The PDK used here is ASAP7 with modified .lib files: the timing, capacitance and power values were changed, while the .lef, .gds and wire RC files are unchanged. All results below are for the modified .lib, and differ from what the original PDK gives.

`src/rtl/uart0_pkg.sv`:
```
// Shared types and constants for the UART0 transmit arbiter and its serializer.
package uart0_pkg;

   typedef enum logic [1:0] {
      IDLE  = 2'd0,
      START = 2'd1,
      DATA  = 2'd2,
      STOP  = 2'd3
   } state_e;

   localparam logic [1:0] OWN_A = 2'b01;
   localparam logic [1:0] OWN_B = 2'b10;

   localparam int unsigned CLKS_PER_BIT_DEF  = 1736;
   localparam int unsigned LOCK_IDLE_CYC_DEF = 27776;

endpackage

```
`src/rtl/uart0_tx_ser.sv`:
```
// 8N1 serializer: latches tx_byte on start, sends start/8 data LSB-first/stop.
module uart0_tx_ser
   import uart0_pkg::*;
#(
   parameter int unsigned CLKS_PER_BIT = CLKS_PER_BIT_DEF
) (
   input  logic       sys_clk,
   input  logic       reset,
   input  logic       start,
   input  logic [7:0] tx_byte,
   output logic       done_c,
   output logic       txd
);

   localparam int unsigned     CW      = (CLKS_PER_BIT > 1) ? $clog2(CLKS_PER_BIT) : 1;
   localparam logic [CW-1:0]   CNT_MAX = CW'(CLKS_PER_BIT - 1);

   state_e          state_q, state_d;
   logic [CW-1:0]   cnt_q, cnt_d;
   logic [2:0]      idx_q, idx_d;
   logic [7:0]      shreg_q, shreg_d;
   logic            txd_q, txd_d;
   logic            last_tick;

   assign last_tick = (cnt_q == CNT_MAX);
   assign done_c    = (state_q == STOP) && last_tick;
   assign txd       = txd_q;

   // txd is derived from the next state so the line changes on the same edge as the state
   always_comb begin
      state_d = state_q;
      cnt_d   = cnt_q;
      idx_d   = idx_q;
      shreg_d = shreg_q;
      txd_d   = 1'b1;
      case (state_q)
         IDLE: begin
            if (start) begin
               state_d = START;
               cnt_d   = '0;
               idx_d   = '0;
               shreg_d = tx_byte;
            end
         end
         START: begin
            if (last_tick) begin
               state_d = DATA;
               cnt_d   = '0;
            end else begin
               cnt_d = cnt_q + CW'(1);
            end
         end
         DATA: begin
            if (last_tick) begin
               cnt_d   = '0;
               shreg_d = shreg_q >> 1;
               if (idx_q == 3'd7) begin
                  state_d = STOP;
               end else begin
                  idx_d = idx_q + 3'd1;
               end
            end else begin
               cnt_d = cnt_q + CW'(1);
            end
         end
         STOP: begin
            if (last_tick) begin
               state_d = IDLE;
               cnt_d   = '0;
            end else begin
               cnt_d = cnt_q + CW'(1);
            end
         end
         default: state_d = IDLE;
      endcase
      if (state_d == START) begin
         txd_d = 1'b0;
      end else if (state_d == DATA) begin
         txd_d = shreg_d[0];
      end
   end

   always_ff @(posedge sys_clk) begin
      if (reset) begin
         state_q <= IDLE;
         cnt_q   <= '0;
         idx_q   <= '0;
         shreg_q <= '0;
         txd_q   <= 1'b1;
      end else begin
         state_q <= state_d;
         cnt_q   <= cnt_d;
         idx_q   <= idx_d;
         shreg_q <= shreg_d;
         txd_q   <= txd_d;
      end
   end

endmodule

```
`src/rtl/uart0_tx_arbiter.sv`:
```
// Two-requester UART0 transmit arbiter: round-robin with per-message lock and idle lock release.
module uart0_tx_arbiter
   import uart0_pkg::*;
#(
   parameter int unsigned CLKS_PER_BIT  = CLKS_PER_BIT_DEF,
   parameter int unsigned LOCK_IDLE_CYC = LOCK_IDLE_CYC_DEF
) (
   input  logic       sys_clk,
   input  logic       reset,
   input  logic       a_valid,
   input  logic       a_last,
   input  logic [7:0] a_data,
   output logic       a_ready,
   input  logic       b_valid,
   input  logic       b_last,
   input  logic [7:0] b_data,
   output logic       b_ready,
   output logic       txd,
   output logic [1:0] grant,
   output logic       busy
);

   localparam int unsigned   IW       = $clog2(LOCK_IDLE_CYC + 1);
   localparam logic [IW-1:0] IDLE_MAX = IW'(LOCK_IDLE_CYC - 1);

   logic          busy_q, busy_d;
   logic [1:0]    grant_q, grant_d;
   logic [1:0]    last_q, last_d;
   logic          lock_q, lock_d;
   logic [1:0]    lock_own_q, lock_own_d;
   logic [IW-1:0] idle_cnt_q, idle_cnt_d;
   logic [1:0]    win;
   logic          accept;
   logic          sel_last;
   logic [7:0]    sel_data;
   logic          owner_valid;
   logic          ser_done;

   assign a_ready = win[0];
   assign b_ready = win[1];
   assign grant   = grant_q;
   assign busy    = busy_q;

   // Winner selection: only in IDLE; lock owner exclusive, otherwise round-robin
   always_comb begin
      win = 2'b00;
      if (!busy_q && !reset) begin
         if (lock_q) begin
            if (lock_own_q == OWN_A) begin
               win = a_valid ? OWN_A : 2'b00;
            end else begin
               win = b_valid ? OWN_B : 2'b00;
            end
         end else if (a_valid && b_valid) begin
            win = (last_q == OWN_A) ? OWN_B : OWN_A;
         end else if (a_valid) begin
            win = OWN_A;
         end else if (b_valid) begin
            win = OWN_B;
         end
      end
   end

   assign accept      = |win;
   assign sel_data    = win[1] ? b_data : a_data;
   assign sel_last    = win[1] ? b_last : a_last;
   assign owner_valid = (lock_own_q == OWN_A) ? a_valid : b_valid;

   always_comb begin
      busy_d     = busy_q;
      grant_d    = grant_q;
      last_d     = last_q;
      lock_d     = lock_q;
      lock_own_d = lock_own_q;
      idle_cnt_d = idle_cnt_q;
      if (accept) begin
         busy_d     = 1'b1;
         grant_d    = win;
         last_d     = win;
         lock_d     = !sel_last;
         idle_cnt_d = '0;
         if (!sel_last) begin
            lock_own_d = win;
         end
      end else if (ser_done) begin
         busy_d = 1'b0;
      end
      // Stalled lock owner: count idle cycles and drop the lock at the limit
      if (!accept) begin
         if (busy_q || !lock_q || owner_valid) begin
            idle_cnt_d = '0;
         end else if (idle_cnt_q == IDLE_MAX) begin
            lock_d     = 1'b0;
            idle_cnt_d = '0;
         end else begin
            idle_cnt_d = idle_cnt_q + IW'(1);
         end
      end
   end

   always_ff @(posedge sys_clk) begin
      if (reset) begin
         busy_q     <= 1'b0;
         grant_q    <= 2'b00;
         last_q     <= OWN_B;
         lock_q     <= 1'b0;
         lock_own_q <= OWN_A;
         idle_cnt_q <= '0;
      end else begin
         busy_q     <= busy_d;
         grant_q    <= grant_d;
         last_q     <= last_d;
         lock_q     <= lock_d;
         lock_own_q <= lock_own_d;
         idle_cnt_q <= idle_cnt_d;
      end
   end

   uart0_tx_ser #(
      .CLKS_PER_BIT(CLKS_PER_BIT)
   ) u_ser (
      .sys_clk (sys_clk),
      .reset   (reset),
      .start   (accept),
      .tx_byte (sel_data),
      .done_c  (ser_done),
      .txd     (txd)
   );

endmodule

```
`config.mk`:
```
export PLATFORM = asap7
export DESIGN_NAME = uart0_tx_arbiter
export DESIGN_NICKNAME = d
export VERILOG_FILES = /design/src/rtl/uart0_pkg.sv /design/src/rtl/uart0_tx_ser.sv /design/src/rtl/uart0_tx_arbiter.sv
export SDC_FILE = /design/constraint.sdc
export NUM_CORES = 1
export LEC_CHECK = 0
export ABC_AREA = 1
export BC_NLDM_LIB_FILES = /design/modified/asap7sc7p5t_AO_RVT_FF_nldm_211120.lib /design/modified/asap7sc7p5t_INVBUF_RVT_FF_nldm_220122.lib /design/modified/asap7sc7p5t_OA_RVT_FF_nldm_211120.lib /design/modified/asap7sc7p5t_SIMPLE_RVT_FF_nldm_211120.lib /design/modified/asap7sc7p5t_SEQ_RVT_FF_nldm_220123.lib
export BUFFER_PORTS_ARGS = -buffer_cell BUFx2_ASAP7_75t_R
export CAP_MARGIN = 20
export CORE_ASPECT_RATIO = 1.5
export CORE_MARGIN = 1.5
export CORE_UTILIZATION = 54
export CORNER = BC
export CTS_CLUSTER_SIZE = 30
export DETAILED_ROUTE_END_ITERATION = 16
export GPL_ROUTABILITY_DRIVEN = 0
export GPL_TIMING_DRIVEN = 0
export HOLD_SLACK_MARGIN = 10.0
export PLACE_DENSITY = 0.78
export SLEW_MARGIN = 20
export SYNTH_ARGS = -nofsm -noshare
export SYNTH_HDL_FRONTEND = slang
export SYNTH_SLANG_ARGS = --single-unit
```
`constraint.sdc`:
```
# times in ps, capacitances in fF
create_clock -name sys_clk -period 230 [get_ports sys_clk]
set_clock_uncertainty 10 [all_clocks]
set_input_delay 0 -clock sys_clk [delete_from_list [all_inputs] [get_ports sys_clk]]
set_output_delay 0 -clock sys_clk [all_outputs]
set_load 1 [all_outputs]
```
`asap7_excerpts/config.mk`:
```
# Some lines of asap7/config.mk
# A value set with ?= is a default, which the design's own settings replace.
export DONT_USE_CELLS          = *x1p*_ASAP7* *xp*_ASAP7*
export DONT_USE_CELLS          += SDF* ICG*
export IO_PLACER_H             ?= M4
export IO_PLACER_V             ?= M5
export PLACE_DENSITY ?= 0.60
export MIN_ROUTING_LAYER       ?= M2
export MIN_CLK_ROUTING_LAYER   ?= M4
export MAX_ROUTING_LAYER       ?= M7
```
`asap7_excerpts/tech.lef`:
```
# Some lines of asap7/lef/asap7_tech_1x_201209.lef
LAYER M2
  TYPE ROUTING ;
  DIRECTION HORIZONTAL ;
  WIDTH 0.018 ;
  PITCH 0.045 0.036 ;
END M2
LAYER M3
  TYPE ROUTING ;
  DIRECTION VERTICAL ;
  PITCH 0.036 ;
  WIDTH 0.018 ;
END M3
LAYER M4
  TYPE ROUTING ;
  DIRECTION HORIZONTAL ;
  PITCH 0.048 ;
  WIDTH 0.024 ;
END M4
LAYER M5
  TYPE ROUTING ;
  DIRECTION VERTICAL ;
  PITCH 0.048 ;
  WIDTH 0.024 ;
END M5
LAYER M6
  TYPE ROUTING ;
  DIRECTION HORIZONTAL ;
  PITCH 0.064 ;
  WIDTH 0.032 ;
END M6
LAYER M7
  TYPE ROUTING ;
  DIRECTION VERTICAL ;
  PITCH 0.064 ;
  WIDTH 0.032 ;
  TYPE ROUTING ;
  DIRECTION VERTICAL ;
END M7
# Some lines of asap7/lef/asap7sc7p5t_28_R_1x_220121a.lef
SITE asap7sc7p5t
  CLASS CORE ;
  SIZE 0.054 BY 0.270 ;
END asap7sc7p5t
```
`asap7_excerpts/setRC.tcl`:
```
# Some lines of asap7/setRC.tcl
# Resistance in kohm and capacitance in fF, per um of wire. Final timing uses extracted values instead.
set_layer_rc -layer M2 -resistance 4.62311E-02 -capacitance 1.84542E-01
set_layer_rc -layer M3 -resistance 3.63251E-02 -capacitance 1.53955E-01
set_layer_rc -layer M4 -resistance 2.03083E-02 -capacitance 1.89434E-01
set_layer_rc -layer M5 -resistance 1.93005E-02 -capacitance 1.71593E-01
set_layer_rc -layer M6 -resistance 1.18619E-02 -capacitance 1.76146E-01
set_layer_rc -layer M7 -resistance 1.25311E-02 -capacitance 1.47030E-01
set_wire_rc -signal -resistance 3.23151E-02 -capacitance 1.73323E-01
set_wire_rc -clock -resistance 5.13971E-02 -capacitance 1.44549E-01
```
`asap7_excerpts/modified/cells.lib`:
```
/* modified .lib (not the original values) */
/* An excerpt, not the whole library; the values are the modified ones that the flow read. Cells:
   for some kinds of gate, the type with the most instances after synthesis of the first run. Some
   cells of the worst setup path after synthesis of the first run are included. Delay tables are
   given for some arcs of that path, cut to the rows and columns near its slews and loads. The other
   tables are samples, cut to their first index points. All files have the units and conditions of
   the first. Other cells, attributes and tables are omitted. */
/* /design/modified/asap7sc7p5t_AO_RVT_FF_nldm_211120.lib (modified) */
library (asap7sc7p5t_AO_RVT_FF_nldm_211120) {
  delay_model : table_lookup;
  capacitive_load_unit (1,ff);
  leakage_power_unit : "1pW";
  time_unit : "1ps";
  voltage_unit : "1V";
  nom_voltage : 0.77;
  lu_table_template (delay_template_7x7_x1) {
    variable_1 : input_net_transition;
    variable_2 : total_output_net_capacitance;
  }
  cell (AO21x1_ASAP7_75t_R) {
    area : 0.08748;
    leakage_power () {
      value : 47.5688;
    }
    pin (Y) {
      direction : output;
      function : "(A1 * A2) + (B)";
    }
    pin (A1) {
      direction : input;
      capacitance : 0.669609;
      rise_capacitance : 0.669609;
      fall_capacitance : 0.660525;
    }
    pin (A2) {
      direction : input;
      capacitance : 0.684907;
      rise_capacitance : 0.684907;
      fall_capacitance : 0.684721;
    }
    pin (B) {
      direction : input;
      capacitance : 0.68522;
      rise_capacitance : 0.676963;
      fall_capacitance : 0.68522;
    }
  }
  cell (AOI21x1_ASAP7_75t_R) {
    area : 0.11664;
    pin (Y) {
      direction : output;
      function : "(!A1 * !B) + (!A2 * !B)";
      timing () {
        related_pin : "A2";
        timing_sense : negative_unate;
        timing_type : combinational;
        cell_rise (delay_template_7x7_x1) {
          index_1 ("10, 20, 40");
          index_2 ("0.36, 0.72, 1.44");
          values ( \
            "6.67837, 7.5469, 9.17001", \
            "8.07964, 9.10267, 10.978", \
            "10.1079, 11.3407, 13.6126" \
          );
        }
      }
    }
    pin (A1) {
      direction : input;
      capacitance : 1.33897;
      rise_capacitance : 1.32114;
      fall_capacitance : 1.33897;
    }
    pin (A2) {
      direction : input;
      capacitance : 1.17695;
      rise_capacitance : 1.17595;
      fall_capacitance : 1.17695;
    }
    pin (B) {
      direction : input;
      capacitance : 1.34095;
      rise_capacitance : 1.34095;
      fall_capacitance : 1.33826;
    }
  }
}
/* /design/modified/asap7sc7p5t_INVBUF_RVT_FF_nldm_220122.lib (modified) */
library (asap7sc7p5t_INVBUF_RVT_FF_nldm_211120) {
  lu_table_template (delay_template_7x7_x1) {
    variable_1 : input_net_transition;
    variable_2 : total_output_net_capacitance;
  }
  cell (BUFx2_ASAP7_75t_R) {
    area : 0.0729;
    leakage_power () {
      value : 37.4008;
    }
    pin (Y) {
      direction : output;
      function : "A";
      timing () {
        related_pin : "A";
        timing_sense : positive_unate;
        timing_type : combinational;
        cell_fall (delay_template_7x7_x1) {
          index_1 ("40, 80, 160");
          index_2 ("5.76, 11.52");
          values ( \
            "27.4305, 33.9995", \
            "33.9283, 40.6792", \
            "43.1457, 50.0301" \
          );
        }
      }
    }
    pin (A) {
      direction : input;
      capacitance : 0.698221;
      rise_capacitance : 0.698221;
      fall_capacitance : 0.697814;
    }
  }
  cell (INVx1_ASAP7_75t_R) {
    area : 0.04374;
    leakage_power () {
      value : 17.6127;
    }
    pin (Y) {
      direction : output;
      function : "!A";
    }
    pin (A) {
      direction : input;
      capacitance : 0.608507;
      rise_capacitance : 0.608473;
      fall_capacitance : 0.608507;
    }
  }
  cell (INVx2_ASAP7_75t_R) {
    area : 0.05832;
    pin (Y) {
      direction : output;
      function : "!A";
      timing () {
        related_pin : "A";
        timing_sense : negative_unate;
        timing_type : combinational;
        cell_rise (delay_template_7x7_x1) {
          index_1 ("5, 10, 20, 40");
          index_2 ("2.88, 5.76");
          values ( \
            "8.95401, 14.0217", \
            "11.1733, 16.1528", \
            "14.7544, 20.749", \
            "19.5859, 27.7197" \
          );
        }
      }
    }
    pin (A) {
      direction : input;
      capacitance : 1.1752;
      rise_capacitance : 1.17435;
      fall_capacitance : 1.1752;
    }
  }
}
/* /design/modified/asap7sc7p5t_OA_RVT_FF_nldm_211120.lib (modified) */
library (asap7sc7p5t_OA_RVT_FF_nldm_211120) {
  lu_table_template (delay_template_7x7_x1) {
    variable_1 : input_net_transition;
    variable_2 : total_output_net_capacitance;
  }
  cell (OA21x2_ASAP7_75t_R) {
    area : 0.10206;
    leakage_power () {
      value : 81.6912;
    }
    pin (Y) {
      direction : output;
      function : "(A1 * B) + (A2 * B)";
      timing () {
        related_pin : "A1";
        timing_sense : positive_unate;
        timing_type : combinational;
        cell_rise (delay_template_7x7_x1) {
          index_1 ("5, 10");
          index_2 ("1.44, 2.88");
          values ( \
            "19.4095, 22.55", \
            "21.2232, 24.3643" \
          );
        }
      }
    }
    pin (A1) {
      direction : input;
      capacitance : 0.624541;
      rise_capacitance : 0.616221;
      fall_capacitance : 0.624541;
    }
    pin (A2) {
      direction : input;
      capacitance : 0.654975;
      rise_capacitance : 0.654975;
      fall_capacitance : 0.654905;
    }
    pin (B) {
      direction : input;
      capacitance : 0.642684;
      rise_capacitance : 0.642684;
      fall_capacitance : 0.635545;
    }
  }
}
/* /design/modified/asap7sc7p5t_SIMPLE_RVT_FF_nldm_211120.lib (modified) */
library (asap7sc7p5t_SIMPLE_RVT_FF_nldm_250407) {
  lu_table_template (delay_template_7x7) {
    variable_1 : input_net_transition;
    variable_2 : total_output_net_capacitance;
  }
  power_lut_template (power_template_7x7) {
    variable_1 : input_transition_time;
    variable_2 : total_output_net_capacitance;
  }
  cell (AND3x1_ASAP7_75t_R) {
    area : 0.08748;
    cell_leakage_power : 40.6238;
    leakage_power () {
      value : 40.6238;
    }
    pin (Y) {
      direction : output;
      function : "(A * B * C)";
      timing () {
        related_pin : "A";
        timing_sense : positive_unate;
        timing_type : combinational;
        cell_rise (delay_template_7x7) {
          index_1 ("5, 10, 20");
          index_2 ("0.72, 1.44, 2.88");
          values ( \
            "22.7688, 26.4694, 32.7882", \
            "24.584, 28.264, 34.573", \
            "28.1822, 31.8814, 38.2104" \
          );
        }
      }
    }
    pin (A) {
      direction : input;
      capacitance : 0.712121;
      rise_capacitance : 0.71114;
      fall_capacitance : 0.712121;
    }
    pin (B) {
      direction : input;
      capacitance : 0.667567;
      rise_capacitance : 0.667567;
      fall_capacitance : 0.655391;
    }
    pin (C) {
      direction : input;
      capacitance : 0.703505;
      rise_capacitance : 0.703505;
      fall_capacitance : 0.690491;
    }
  }
  cell (NAND2x1_ASAP7_75t_R) {
    area : 0.08748;
    cell_leakage_power : 48.195;
    leakage_power () {
      value : 48.195;
    }
    pin (Y) {
      direction : output;
      function : "(!A) + (!B)";
      internal_power () {
        related_pin : "B";
        rise_power (power_template_7x7) {
          index_1 ("5, 10, 20");
          index_2 ("0.72, 1.44, 2.88");
          values ( \
            "0.271942, 0.29732, 0.320541", \
            "0.248027, 0.270045, 0.295656", \
            "0.239572, 0.252744, 0.270416" \
          );
        }
      }
    }
    pin (A) {
      direction : input;
      capacitance : 0.906343;
      rise_capacitance : 0.906343;
      fall_capacitance : 0.87806;
    }
    pin (B) {
      direction : input;
      capacitance : 0.907662;
      rise_capacitance : 0.90631;
      fall_capacitance : 0.907662;
    }
  }
  cell (NAND2x2_ASAP7_75t_R) {
    area : 0.1458;
    pin (Y) {
      direction : output;
      function : "(!A) + (!B)";
      timing () {
        related_pin : "B";
        timing_sense : negative_unate;
        timing_type : combinational;
        cell_rise (delay_template_7x7) {
          index_1 ("20, 40");
          index_2 ("1.44, 2.88, 5.76, 11.52");
          values ( \
            "11.6958, 14.9095, 20.0307, 29.0145", \
            "15.4913, 19.6684, 26.3905, 36.9202" \
          );
        }
      }
    }
    pin (A) {
      direction : input;
      capacitance : 1.76324;
      rise_capacitance : 1.76324;
      fall_capacitance : 1.7104;
    }
    pin (B) {
      direction : input;
      capacitance : 1.86628;
      rise_capacitance : 1.86308;
      fall_capacitance : 1.86628;
    }
  }
  cell (NOR2x1_ASAP7_75t_R) {
    area : 0.08748;
    cell_leakage_power : 20.6428;
    leakage_power () {
      value : 20.6428;
    }
    pin (Y) {
      direction : output;
      function : "(!A * !B)";
      timing () {
        related_pin : "A";
        timing_sense : negative_unate;
        timing_type : combinational;
        cell_fall (delay_template_7x7) {
          index_1 ("20, 40");
          index_2 ("1.44, 2.88, 5.76");
          values ( \
            "12.9223, 16.7151, 23.4704", \
            "16.699, 21.6281, 29.6678" \
          );
        }
      }
      internal_power () {
        related_pin : "B";
        rise_power (power_template_7x7) {
          index_1 ("5, 10, 20");
          index_2 ("0.72, 1.44, 2.88");
          values ( \
            "0.355494, 0.363709, 0.370317", \
            "0.34636, 0.353173, 0.362152", \
            "0.344746, 0.348203, 0.353929" \
          );
        }
      }
    }
    pin (A) {
      direction : input;
      capacitance : 1.23107;
      rise_capacitance : 1.18961;
      fall_capacitance : 1.23107;
    }
    pin (B) {
      direction : input;
      capacitance : 1.24773;
      rise_capacitance : 1.24773;
      fall_capacitance : 1.24552;
    }
  }
  cell (OR3x1_ASAP7_75t_R) {
    area : 0.08748;
    cell_leakage_power : 45.1402;
    leakage_power () {
      value : 45.1402;
    }
    pin (Y) {
      direction : output;
      function : "(A) + (B) + (C)";
      timing () {
        related_pin : "C";
        timing_sense : positive_unate;
        timing_type : combinational;
        cell_fall (delay_template_7x7) {
          index_1 ("10, 20, 40");
          index_2 ("0.72, 1.44");
          values ( \
            "20.4262, 22.9666", \
            "22.1118, 24.6406", \
            "24.6374, 27.2497" \
          );
        }
      }
    }
    pin (A) {
      direction : input;
      capacitance : 0.777897;
      rise_capacitance : 0.777897;
      fall_capacitance : 0.776436;
    }
    pin (B) {
      direction : input;
      capacitance : 0.729693;
      rise_capacitance : 0.715737;
      fall_capacitance : 0.729693;
    }
    pin (C) {
      direction : input;
      capacitance : 0.769059;
      rise_capacitance : 0.753464;
      fall_capacitance : 0.769059;
    }
  }
  cell (XOR2x2_ASAP7_75t_R) {
    area : 0.16038;
    cell_leakage_power : 69.3968;
    leakage_power () {
      value : 69.3968;
    }
    pin (Y) {
      direction : output;
      function : "(A * !B) + (!A * B)";
      timing () {
        related_pin : "A";
        timing_sense : non_unate;
        timing_type : combinational;
        cell_rise (delay_template_7x7) {
          index_1 ("5, 10, 20");
          index_2 ("1.44, 2.88, 5.76");
          values ( \
            "34.5022, 38.3636, 44.9369", \
            "36.6938, 40.5614, 47.1333", \
            "40.5054, 44.3762, 50.9523" \
          );
        }
      }
    }
    pin (A) {
      direction : input;
      capacitance : 1.08545;
      rise_capacitance : 1.0014;
      fall_capacitance : 1.08545;
    }
    pin (B) {
      direction : input;
      capacitance : 1.1791;
      rise_capacitance : 1.1791;
      fall_capacitance : 1.17197;
    }
  }
}
/* /design/modified/asap7sc7p5t_SEQ_RVT_FF_nldm_220123.lib (modified) */
library (asap7sc7p5t_SEQ_RVT_FF_nldm_220123) {
  lu_table_template (delay_template_7x7) {
    variable_1 : input_net_transition;
    variable_2 : total_output_net_capacitance;
  }
  power_lut_template (passive_power_template_7x1) {
    variable_1 : input_transition_time;
  }
  cell (DFFHQNx1_ASAP7_75t_R) {
    area : 0.2916;
    leakage_power () {
      value : 97.9537;
    }
    pin (QN) {
      direction : output;
      function : "IQN";
      timing () {
        related_pin : "CLK";
        timing_sense : non_unate;
        timing_type : rising_edge;
        cell_rise (delay_template_7x7) {
          index_1 ("5, 10");
          index_2 ("2.88, 5.76, 11.52");
          values ( \
            "43.3836, 52.6825, 68.96", \
            "44.9536, 54.2735, 70.5643" \
          );
        }
      }
    }
    pin (CLK) {
      direction : input;
      capacitance : 0.480249;
      rise_capacitance : 0.476053;
      fall_capacitance : 0.480249;
      internal_power () {
        when : "(!D * !QN)";
        fall_power (passive_power_template_7x1) {
          index_1 ("5, 10, 20");
          values ( \
            "0.547454, 0.543034, 0.539102" \
          );
        }
      }
    }
    pin (D) {
      direction : input;
      capacitance : 0.571642;
      rise_capacitance : 0.571642;
      fall_capacitance : 0.569716;
    }
    ff (IQN,IQNN) {
      clocked_on : "CLK";
      next_state : "!D";
    }
  }
}
```
The following results are with the modified .lib, not the original.
# Word level (Yosys, flattened, before mapping)
# Cells that the tools add are included.
[totals]
input_bits = 22
output_inout_bits = 6
regBits = 48
wordCells = 82
[classes]
bitwise = 1
n_mux = 35
n_reduce_logical = 18
add_sub_neg = 3
n_eq_ne = 13
[ops]
columns = ["op", "n"]
rows = [
  ["2-bit two-way mux", 12],
  ["8-bit two-way mux", 3],
  ["11-bit two-way mux", 2],
  ["11-bit case mux with 2 select lines", 1],
  ["8-bit case mux with 2 select lines", 1],
  ["15-bit by 1-bit adder with 15-bit output (second input constant)", 1],
  ["15-bit == test (second input constant)", 1],
  ["11-bit by 1-bit adder with 11-bit output (second input constant)", 1],
  ["11-bit == test (second input constant)", 1],
  ["1-bit two-way mux", 11],
  ["3-bit two-way mux", 3],
  ["2-bit by 1-bit == test with 1-bit output (second input constant)", 4],
  ["2-bit case mux with 4 select lines", 1],
  ["2-bit == test (second input constant)", 3],
  ["3-bit case mux with 2 select lines", 1],
  ["5-bit OR reduction", 1],
  ["1-bit logical NOT", 4],
  ["2-bit != test (second input constant)", 2],
  ["4-bit AND reduction", 1],
  ["2-bit nonzero test", 2],
  ["3-bit by 1-bit adder with 3-bit output (second input constant)", 1],
  ["3-bit == test (second input constant)", 1],
  ["1-bit logical AND", 3],
  ["3-bit AND reduction", 1],
  ["7 further kinds", 8],
]

# Depth between registers and ports, before layout
# Gate-level depths: netlist of the first run.
[depth]
ltp_word = 11
ltp_mapped = 11
ltp_nobuf = 11

# Cells and area by module
# Synthesis of the first run repeated with hierarchy kept, for this count alone.
[unflattened]
hier_cells = 335
hier_area_um2 = 42.311
[modules_own_cells]
columns = ["mod", "cells_each", "area_each_um2", "instances"]
rows = [
  ["uart0_tx_ser", 180, 22.716, 1],
  ["uart0_tx_arbiter", 155, 19.596, 1],
]

# Worst setup path before layout of the first run
# Ideal clock, no wire load.
[synth_path]
kind = "reg-to-reg"
startpoint = "register u_ser.cnt_q[0]"
endpoint = "register u_ser.shreg_q[7]"
slack_ps = -4.7
t_arrival_ps = 209.5
stages_incl_launch_ff = 9
required_time_ps = 204.8
setup_time_ps = 15.2
path_cell_list = "DFFHQNx1 NOR2x1 INVx2 NOR2x2 NAND2x2 NOR3x1 BUFx2 OR3x1 AOI21x1"
[synth_between]
elab_chain_cells = 3
[synth_rtl]
columns = ["element", "line_no", "source"]
rows = [
  ["start, declared", "uart0_tx_ser.sv:19", "logic [CW-1:0] cnt_q, cnt_d;"],
  ["start signal, assigned", "uart0_tx_ser.sv:92", "cnt_q <= cnt_d;"],
  ["11-bit == test", "uart0_tx_ser.sv:25", "assign last_tick = (cnt_q == CNT_MAX);"],
  ["2-bit by 1-bit != test with 1-bit output (no source line)", "n/a", ""],
  ["3-bit AND reduction (no source line)", "n/a", ""],
  ["end signal, assigned", "uart0_tx_ser.sv:94", "shreg_q <= shreg_d;"],
  ["end, declared", "uart0_tx_ser.sv:21", "logic [7:0] shreg_q, shreg_d;"],
]
# Every way passes these cells.
# A chain may end at the register's enable or synchronous reset.

# Worst setup path in the final report of the first run
[layout_path]
startpoint = "register lock_own_q[1]"
endpoint = "register u_ser.idx_q[2]"
[layout_between]
elab_chain_cells = 7
[layout_rtl]
columns = ["element", "line_no", "source"]
rows = [
  ["start, declared", "uart0_tx_arbiter.sv:30", "logic [1:0] lock_own_q, lock_own_d;"],
  ["start signal, assigned", "uart0_tx_arbiter.sv:114", "lock_own_q <= lock_own_d;"],
  ["2-bit by 1-bit == test with 1-bit output", "uart0_tx_arbiter.sv:49", "if (lock_own_q == OWN_A) begin"],
  ["2-bit two-way mux", "uart0_tx_arbiter.sv:49", ""],
  ["2-bit two-way mux", "uart0_tx_arbiter.sv:48", "if (lock_q) begin"],
  ["2-bit two-way mux", "uart0_tx_arbiter.sv:47", "if (!busy_q && !reset) begin"],
  ["2-bit OR reduction", "uart0_tx_arbiter.sv:64", "assign accept = |win;"],
  ["2-bit != test (no source line)", "n/a", ""],
  ["4-bit AND reduction (no source line)", "n/a", ""],
  ["end signal, assigned", "uart0_tx_ser.sv:93", "idx_q <= idx_d;"],
  ["end, declared", "uart0_tx_ser.sv:20", "logic [2:0] idx_q, idx_d;"],
]
# Every way passes these cells.

# Cells and area after synthesis of the first run, for the excerpt's cell types
[synth_cells_by_type]
columns = ["lib_cell", "n", "area_um2"]
rows = [
  ["INVx1", 53, 2.318],
  ["DFFHQNx1", 47, 13.705],
  ["NOR2x1", 47, 4.112],
  ["NAND2x1", 35, 3.062],
  ["AO21x1", 32, 2.799],
  ["AOI21x1", 25, 2.916],
  ["OR3x1", 9, 0.787],
  ["OA21x2", 6, 0.612],
  ["AND3x1", 6, 0.525],
  ["BUFx2", 6, 0.437],
  ["NAND2x2", 5, 0.729],
  ["XOR2x2", 3, 0.481],
  ["INVx2", 3, 0.175],
  ["other types (20)", 65, 8.908],
  ["total", 342, 41.568],
]

# Slew, load and delay along the worst setup path after synthesis of the first run
# Ideal clock, no wire load.
[synth_path_start]
kind = "reg-to-reg"
launch_clk_at_ps = 0.0
[synth_arcs]
columns = ["lib_cell", "pins", "edge_in_out", "input_slew_ps", "fanout", "load_cap_fF", "cell_delay_ps"]
rows = [
  ["DFFHQNx1", "CLK->QN", "rise->rise", 0.0, 4, 3.54, 44.0],
  ["NOR2x1", "A->Y", "rise->fall", 30.2, 2, 1.84, 16.1],
  ["INVx2", "A->Y", "fall->rise", 18.2, 4, 4.92, 18.2],
  ["NOR2x2", "B->Y", "rise->fall", 24.0, 8, 8.34, 19.7],
  ["NAND2x2", "B->Y", "fall->rise", 30.0, 4, 4.10, 19.8],
  ["NOR3x1", "B->Y", "rise->fall", 26.5, 6, 5.62, 26.6],
  ["BUFx2", "A->Y", "fall->fall", 41.8, 10, 10.59, 33.2],
  ["OR3x1", "C->Y", "fall->fall", 27.8, 1, 1.18, 24.7],
  ["AOI21x1", "A2->Y", "fall->rise", 11.0, 1, 0.57, 7.3],
]
[synth_capture]
t_arrival_ps = 209.5
required_time_ps = 204.8
slack_ps = -4.7

The following results are with the modified .lib, not the original.
==> results of run 1 <==
==> flip-flops by register name (all words and copies together) (netlist names) <==
| signal | count |
|---|---|
| u_ser.state_q | 2 |
| grant | 2 |
| u_ser.cnt_q | 11 |
| last_q | 1 |
| u_ser.shreg_q | 8 |
| busy | 1 |
| u_ser.txd | 1 |
| u_ser.idx_q | 3 |
| idle_cnt_q | 15 |
| lock_own_q | 2 |
| lock_q | 1 |
==> worst max-delay path: stages, from the launching register on <==
cell and delay, ps:
DFFHQNx1 51, INVx4 12, NOR2x2 12, NAND2x2 13, NAND2x2 10, NOR2x2 15
NOR2x2 19, NOR2x2 22, INVx1 16, AO21x1 18, AOI21x1 7, BUFx2 12
==> area by class of cell <==
cell class / instances / share of cell area, %
timing repair buffer: 125 / 17.4
clock buffer: 6 / 0.871
tap: 78 / 4.12
clock inverter: 2 / 0.238
buffer: 7 / 1.16
timing repair inverter: 1 / 0.132
sequential: 47 / 24.9
multi-input combinational: 227 / 45.8
inverter: 61 / 5.39
==> what timing repair did <==
action / CTS / global route
hold endpoints to repair: 30 / 0
gates cloned: 1 / 0
setup endpoints to repair: 32 / 29
gates resized for setup: 11 / 13
hold buffers: 72 / 0
setup buffers: 12 / 14
pin swaps: 3 / 7
==> kinds of logic (layout without fill, tap and decap cells) <==
kind of cell / Yosys count / after routing / share of synthesized area, %
simple gates: 143 / 143 / 35.7
xor+xnor: 4 / 4 / 1.54
flops: 47 / 47 / 33.0
buf+inv: 68 / 202 / 8.38
compound gates: 80 / 80 / 21.4
==> placed cells by master, fill, tap and decap left out, types with 3 or more instances in the layout <==
| master | Yosys | final |
|---|---|---|
| DFFHQNx2 | 0 | 4 |
| AND2x2 | 5 | 5 |
| NOR2x1 | 47 | 45 |
| NAND3x1 | 10 | 8 |
| BUFx3 | 0 | 25 |
| BUFx6f | 1 | 3 |
| OAI21x1 | 4 | 4 |
| NOR2x2 | 5 | 7 |
| OR3x1 | 9 | 9 |
| AOI21x1 | 25 | 25 |
| NAND2x1 | 35 | 31 |
| INVx1 | 53 | 50 |
| DFFHQNx1 | 47 | 43 |
| XOR2x2 | 3 | 3 |
| NOR3x1 | 10 | 8 |
| AO21x1 | 32 | 32 |
| INVx3 | 3 | 3 |
| BUFx2 | 6 | 108 |
| OA21x2 | 6 | 6 |
| AND3x1 | 6 | 6 |
| INVx4 | 1 | 3 |
| INVx2 | 3 | 7 |
| OR4x1 | 7 | 7 |
| AOI22x1 | 7 | 7 |
| NAND2x2 | 5 | 9 |
| AOI211x1 | 3 | 3 |
==> stage by stage <==
stage	cell area, um^2	setup TNS [ps]	util, %
2_1_floorplan	41.6	0	-
3_3_place_gp	45.8	-329	61.1
3_5_place_dp	45.8	-368	61.1
4_1_cts	53.5	-0.139	71.3
5_1_grt	55.2	-78.4	73.6
6_report	55.2	-0.607	73.6
==> final timing paths <==
| path | start | to | slack [ps] | depth (start not counted) |
|---|---|---|---|---|
| max | lock_own_q[1] | u_ser.idx_q[2] | -0.6 | 11 |
| min | b_last | lock_own_q[1] | 15 | 8 |
| max reg2reg | lock_own_q[1] | u_ser.idx_q[2] | -0.6 | 11 |
| min reg2reg | idle_cnt_q[9] | idle_cnt_q[9] | 26 | 1 |
==> power by group through the flow <==
stage	logic (mW)	registers [mW]	clock network, mW
6_report	0.229	0.266	0.147
5_1_grt	0.238	0.267	0.158
4_1_cts	0.209	0.265	0.147
3_5_place_dp	0.154	0.274	0
3_3_place_gp	0.153	0.274	0
2_1_floorplan	0.127	0.273	0
==> layer usage <==
layer | share of wire [%] | wire [um] | vias to the layer above
M7 | 0 | 0 | -
M6 | 0 | 0 | 0
M5 | 2.2 | 19 | 0
M4 | 6.2 | 54 | 14
M3 | 56 | 489 | 138
M2 | 35 | 302 | 1794
M1 | - | - | 1369
==> impl_metrics.py, run 1 <==
metrics = {
    "logic_synthesis": {
        "avgSynthCellArea_um2": 0.122,
        "synth_flop_cell": "DFFHQNx1",
        "async_reset_ff_share_pct": 0,
        "yosys.area.top_type": "DFFHQNx1",
        "synth_cell_types": 33,
        "seq_area_frac_synth_pct": 33.0,
        "synth_area_um2": 41.6,
        "synth_nets": 364,
        "synth_area_leaders": "DFFHQNx1 33%, NOR2x1 9.9%, NAND2x1 7.4%, AOI21x1 7.0%, AO21x1 6.7%",
        "ys_ff_latch": 47,
        "yosysWarnings": 1,
        "syn_inst": 342,
        "synth_commonest_cells": "53 x INVx1, 47 x DFFHQNx1, 47 x NOR2x1",
        "synth_most_common_cell": "INVx1",
        "synth_top_area_share_pct": 33.0,
    },
    "sta": {
        "fin_ws_ps": -0.607,
        "worstMarginPinSlew_ps": 60.6,
        "holdWs_ps": 14.7,
        "slew_headroom_pct": 81.1,
        "setup_violations": 1,
        "rsz0062_at_grt": "yes",
        "maxSlewViolCount": 0,
        "finalCritPeriodShare_pct": 100,
        "clock.fmax_ghz": 4.34,
        "min_period_ps": 231,
        "hold_viol_final": 0,
    },
    "global_route": {
        "grtUsagem2_pct": 15.4,
        "grt_pass1_vias": 3193,
        "gr-usage-all-layers_pct": 7.65,
        "overflow": 0,
        "grt_start_max_net_pins": 15,
        "grt.m3_usage_pct": 17.4,
        "grt_first_pass_wirelength_um": 1410,
        "grt.busiest_layer": "M3",
        "grtUsagem4_pct": 1.64,
    },
    "clock_tree": {
        "clk_latency_ps": 41,
        "clock_path_buffers": 2,
        "cts_tree": "done",
        "path_clk_slew_ps": 31,
        "cts_inserted_buffers": 5,
        "cts_root_buffer": "BUFx2",
        "htreeDepth": 2,
        "cts_sinks": 47,
    },
    "routing": {
        "viasPerCell": 5.98,
        "postRouteAntennaNets": 0,
        "first_iter_violations": 45,
        "routed_wl_um": 866,
        "vias": 3315,
        "drc": 0,
        "dr.pass1.iters": 4,
        "wl_per_cell_um": 1.56,
    },
    "hold_path": {
        "min-delay-path-class": "input port to flop",
    },
    "placement": {
        "dpl.hpwl_um": 533,
        "pre_cts_slack_ps": -17.9,
        "place_inst": 447,
        "port_buffers": 27,
    },
    "power": {
        "p_per_area_mw_per_mm2": 11600,
        "p_sw_share_pct": 37.2,
        "pwr-share-comb_pct": 35.7,
        "netSwitchingPower_uw": 239,
        "seqPwrFrac_pct": 41.4,
        "power_frac_clock_pct": 22.8,
        "power_uw": 641,
        "p_leak_nw": 18.8,
        "power.internal_uw": 403,
        "vdd_ir_drop_max_uv": 3770,
    },
    "worst_setup_path": {
        "cp-end-kind": "flop",
        "required_ps": 252,
        "critPathKind": "flop to flop",
        "cp.arrival_ps": 253,
        "crit_path_start_kind": "flop",
        "crit_fanout": 7,
    },
    "cells_and_area": {
        "insertedDiodeCount": 0,
        "regArea_um2": 13.8,
        "multi_input_area_um2": 25.3,
        "area_delta_synth_final_pct": 32.8,
        "fillers": 338,
        "nNetsFinal": 497,
        "drive_gt1_share_pct": 41.2,
        "finalNonFillerCells": 554,
    },
    "floorplanning": {
        "initial_core_util_pct": 55.4,
        "die-area_um2": 140,
        "core_um2": 75.1,
        "rows": 39,
        "die_h_um": 13.7,
        "pin_count": 28,
        "die_x_um": 10.2,
    },
    "run_status": {
        "violations": "setup timing",
        "status": "finished, violations left",
    },
    "job": {
        "maxCapViolCount": 0,
    },
}
Note: power is estimated with default switching activity, not from simulation.
==> run 2: changes to the inputs <==
CORE_UTILIZATION = 55   (was 54)
PLACE_DENSITY = 0.76   (was 0.78)
clock period = 270 ps   (was 230 ps; I/O delays follow)
The following results are with the modified .lib, not the original.
==> impl_metrics.py, run 2 (synthesis gave the netlist of run 1 again) <==
metrics = {
    "sta": {
        "slew_headroom_pct": 73.1,
        "rsz0062_at_grt": "no",
        "min_period_ps": 260,
        "holdWs_ps": 12.5,
        "hold_viol_final": 0,
        "finalCritPeriodShare_pct": 96.5,
        "maxSlewViolCount": 0,
        "worstMarginPinSlew_ps": 86.2,
        "fin_setup_tns_ps": 0,
        "setup_violations": 0,
        "clock.fmax_ghz": 3.84,
    },
    "hold_path": {
        "min_from": "b_data[0]",
        "holdPathStages": 9,
        "min-delay-path-class": "input port to flop",
    },
    "power": {
        "pwr-share-comb_pct": 31.9,
        "power_frac_clock_pct": 25.7,
        "seqPwrFrac_pct": 42.4,
        "vdd_ir_drop_max_uv": 3190,
        "p_sw_share_pct": 36.4,
        "p_per_area_mw_per_mm2": 10400,
        "netSwitchingPower_uw": 194,
        "p_leak_nw": 17.2,
        "power.internal_uw": 339,
    },
    "clock_tree": {
        "cts_sinks": 47,
        "clk_latency_ps": 40,
        "cts_tree": "done",
        "cts_inserted_buffers": 5,
        "htreeDepth": 2,
        "clock_path_buffers": 2,
        "path_clk_slew_ps": 29,
        "cts_root_buffer": "BUFx2",
    },
    "routing": {
        "postRouteAntennaNets": 0,
        "vias": 3084,
        "drc": 0,
        "wl_m2_um": 278,
        "routed_wl_um": 797,
        "first_iter_violations": 30,
        "wl_m4_um": 51,
        "viasPerCell": 5.94,
        "routed-wl-m3_um": 450,
        "wl_per_cell_um": 1.54,
        "dr.pass1.iters": 4,
    },
    "worst_setup_path": {
        "reg2reg_depth": 12,
        "cp-end-kind": "flop",
        "crit_path_start_kind": "flop",
        "crit_start": "lock_own_q[1]",
        "r2r-start": "lock_own_q[1]",
        "cp.arrival_ps": 283,
        "critPathKind": "flop to flop",
        "required_ps": 292,
        "crit_fanout": 10,
    },
    "cells_and_area": {
        "nNetsFinal": 464,
        "insertedDiodeCount": 0,
        "layout_commonest_cell": "BUFx2",
        "final_cell_mix": "99 x BUFx2, 53 x INVx1, 47 x NOR2x1, 47 x DFFHQNx1, 35 x NAND2x1",
        "largestRegisters": "idle_cnt_q: 15 flops, u_ser.cnt_q: 11 flops, u_ser.shreg_q: 8 flops",
        "drive_gt1_share_pct": 32.7,
        "largest-register": "idle_cnt_q",
        "largest_reg_flops": 15,
        "area_delta_synth_final_pct": 23.5,
        "final_core_util_pct": 70.7,
        "fillers": 363,
        "final_cell_area_um2": 51.3,
    },
    "floorplanning": {
        "core_um2": 72.6,
        "die_h_um": 13.6,
        "rows": 38,
        "pin_count": 28,
        "die_x_um": 10.1,
        "initial_core_util_pct": 57.3,
        "die-area_um2": 138,
    },
    "placement": {
        "port_buffers": 27,
        "placed_cell_area_um2": 45.8,
        "dpl.hpwl_um": 553,
    },
    "global_route": {
        "grt_pass1_vias": 3150,
        "overflow": 0,
        "grt_first_pass_wirelength_um": 1340,
        "grt_start_max_net_pins": 15,
        "gr-usage-all-layers_pct": 7.44,
    },
    "job": {
        "maxCapViolCount": 0,
    },
    "run_status": {
        "status": "finished, final reports clean",
    },
}
-- run 2: changes by cell type in the layout (fill, tap and decap cells not counted), sizes merged --
cell,change
BUF,-31
INV,-2
-- run 2: layout make-up --
class	count	area, um^2	area share [%]
multi-input cells	227	24.4	47.5
plain buffers	7	0.612	1.19
inverters	61	2.92	5.68
repair buffers	93	6.82	13.3
clock inverters	1	0.0875	0.170
flip-flops and latches	47	13.7	26.7
clock buffers	7	0.598	1.16
well taps	76	2.22	4.32
-- run 2: power by group through the flow --
stage          sequential [mW]  combinational (mW)  clock, mW
2_1_floorplan            0.232               0.108          0
3_3_place_gp             0.234               0.131          0
3_5_place_dp             0.234               0.132          0
4_1_cts                  0.226               0.163      0.139
5_1_grt                  0.227               0.177      0.147
6_report                 0.226               0.170      0.137
-- run 2: critical path, cell delays in order, from the launching register on --
cell      delay (ps)
DFFHQNx1          52
INVx4             13
NOR2x2            12
NAND2x2           12
NAND2x2           10
NOR2x2            24
NOR2x2            25
NOR2x2            23
BUFx6f            21
AOI22x1            8
BUFx2             15
AOI21x1            7
BUFx2             14
-- run 2: final timing paths --
kind,to,slack [ps]
min reg2reg,u_ser.idx_q[2],27
max reg2reg,u_ser.shreg_q[2],10
min,u_ser.txd,13
max,u_ser.shreg_q[2],10
-- run 2: timing repair --
| item | CTS | global route |
|---|---|---|
| setup buffers | 0 | 3 |
| endpoints found under the setup margin | 0 | 6 |
| hold buffers | 63 | 0 |
| resized for setup | 0 | 3 |
| hold endpoints to repair | 30 | 0 |
-- run 2: layer usage --
metal	GRT usage [%]	share of wire [%]	vias up
M4	1.61	6.4	15
M1	-	-	1305
M5	1.86	2.1	0
M2	13.9	35	1637
M6	0	0	0
M7	0	0	-
M3	18.0	56	127
-- run 2: through the flow --
stage / cells / total power [mW] / setup slack [ps]
finish: 519 / 0.532 / 9.54
global route: 519 / 0.551 / 0.587
global placement: 445 / 0.364 / 22.3
detailed placement: 445 / 0.366 / 20.9
CTS: 516 / 0.528 / 3.95
floorplan: 342 / 0.341 / 35.3
==> run 3: changes to the inputs <==
BUFFER_PORTS_ARGS = not set   (was -buffer_cell BUFx2_ASAP7_75t_R)
DONT_BUFFER_PORTS = 1   (was not set)
PLACE_DENSITY = 0.73   (was 0.76)
The following results are with the modified .lib, not the original.
==> impl_metrics.py, run 3 (synthesis gave the netlist of run 1 again) <==
metrics = {
    "routing": {
        "drc": 0,
        "routed-wl-m3_um": 457,
        "postRouteAntennaNets": 0,
        "routed_wl_um": 818,
        "viasPerCell": 5.99,
        "wl_per_cell_um": 1.59,
        "wl_m4_um": 53,
        "first_iter_violations": 64,
        "vias": 3075,
        "wl_m2_um": 275,
        "dr.pass1.iters": 4,
    },
    "cells_and_area": {
        "drive_gt1_share_pct": 31.6,
        "multi_input_area_um2": 24.5,
        "area_delta_synth_final_pct": 22.4,
        "insertedDiodeCount": 0,
        "largest-register": "idle_cnt_q",
        "largestRegisters": "idle_cnt_q: 15 flops, u_ser.cnt_q: 11 flops, u_ser.shreg_q: 8 flops",
        "nNetsFinal": 458,
        "fillers": 359,
        "finalNonFillerCells": 513,
        "layout_commonest_cell": "BUFx2",
        "regArea_um2": 13.7,
        "final_core_util_pct": 70.1,
        "largest_reg_flops": 15,
        "final_cell_mix": "92 x BUFx2, 53 x INVx1, 48 x NOR2x1, 47 x DFFHQNx1, 35 x NAND2x1",
    },
    "global_route": {
        "grt_first_pass_wirelength_um": 1320,
        "overflow": 0,
        "grt.m3_usage_pct": 17.7,
        "grtUsagem4_pct": 1.52,
        "grt_pass1_vias": 3106,
        "grtUsagem2_pct": 14.0,
        "grt_start_max_net_pins": 16,
        "gr-usage-all-layers_pct": 7.40,
        "grt.busiest_layer": "M3",
    },
    "worst_setup_path": {
        "crit_slowest_cell": "DFFHQNx1",
        "crit_fanout": 10,
        "cp.arrival_ps": 283,
        "cp_cell_sequence": "NOR2x1 -> INVx2 -> NOR2x2 -> NAND2x2 -> NOR3x1 -> BUFx3 -> OR3x1 -> AOI21x1 -> BUFx2",
        "cpPeakStageDelay_ps": 52,
        "crit_path_start_kind": "flop",
        "cp-end-kind": "flop",
        "required_ps": 293,
        "critPathKind": "flop to flop",
    },
    "floorplanning": {
        "initial_core_util_pct": 57.3,
        "core_um2": 72.6,
        "pin_count": 28,
        "rows": 38,
        "die-area_um2": 138,
        "die_x_um": 10.1,
        "die_h_um": 13.6,
    },
    "placement": {
        "place_inst": 418,
        "dpl.hpwl_um": 526,
        "port_buffers": 0,
    },
    "job": {
        "maxCapViolCount": 0,
    },
    "power": {
        "vdd_ir_drop_max_uv": 2880,
        "p_leak_nw": 17.1,
        "p_per_area_mw_per_mm2": 10300,
    },
    "sta": {
        "fin_setup_tns_ps": 0,
        "finalCritPeriodShare_pct": 96.6,
        "maxSlewViolCount": 0,
        "slew_headroom_pct": 74.5,
        "hold_viol_final": 0,
        "setup_violations": 0,
        "clock.fmax_ghz": 3.84,
        "rsz0062_at_grt": "no",
        "min_period_ps": 261,
        "worstMarginPinSlew_ps": 81.8,
    },
    "clock_tree": {
        "htreeDepth": 2,
        "clock_path_buffers": 2,
        "cts_sinks": 47,
        "path_clk_slew_ps": 29,
        "clk_latency_ps": 41,
        "cts_root_buffer": "BUFx2",
        "cts_tree": "done",
        "cts_inserted_buffers": 5,
    },
    "hold_path": {
        "min-delay-path-class": "input port to flop",
    },
    "run_status": {
        "status": "finished, final reports clean",
    },
}
run 3: final cells by class:
| cell class | instances | area share [%] |
|---|---|---|
| sequential | 47 | 26.9 |
| multi-input combinational | 228 | 48.1 |
| tap | 76 | 4.35 |
| inverter | 61 | 5.73 |
| timing repair buffer | 86 | 12.4 |
| clock inverter | 2 | 0.372 |
| buffer | 7 | 1.20 |
| clock buffer | 6 | 0.945 |
run 3: timing repair:
| action | 4_1_cts | 5_1_grt |
|---|---|---|
| hold buffers | 83 | 0 |
| setup endpoints to repair | 0 | 11 |
| endpoints found under the hold margin | 35 | 0 |
| setup buffers | 0 | 3 |
| resized for setup | 0 | 3 |
run 3: through the flow:
step / worst slack [ps] / instance area, um^2 / hold WS [ps] / power [mW]
floorplan: 35.3 / 41.6 / -5.46 / 0.341
global placement: 21.9 / 43.8 / -3.65 / 0.351
detailed placement: 19.9 / 43.8 / -3.24 / 0.353
CTS: 3.90 / 50.5 / 10.6 / 0.519
global route: 1.25 / 50.9 / 12.4 / 0.542
finish: 9.26 / 50.9 / 12.6 / 0.525
run 3: critical path: cells and delay by family, from the launching register on:
kind	cells	cell delay, ps
buffers and inverters	3	63
AO/OA/AOI/OAI	1	8
AND/OR/NAND/NOR	5	115
flip-flops	1	52
run 3: layer usage:
metal	share of wire, %	vias up
M5	3.8	0
M6	0	0
M1	-	1294
M4	6.5	25
M3	56	133
M2	34	1623
M7	0	-
run 3: worst paths after layout:
| kind | cells after the start | slack [ps] | startpoint | to |
|---|---|---|---|---|
| max | 9 | 9 | u_ser.cnt_q[0] | u_ser.shreg_q[3] |
| min | 9 | 13 | b_data[0] | u_ser.txd |
| max reg2reg | 9 | 9 | u_ser.cnt_q[0] | u_ser.shreg_q[3] |
| min reg2reg | 1 | 27 | idle_cnt_q[9] | idle_cnt_q[9] |
run 3: power by group:
part | switching, mW | internal (mW) | leakage (nW)
clock network | 0.0889 | 0.0431 | 0.215
logic | 0.0962 | 0.0706 | 11.9
registers | 0.0135 | 0.213 | 4.95
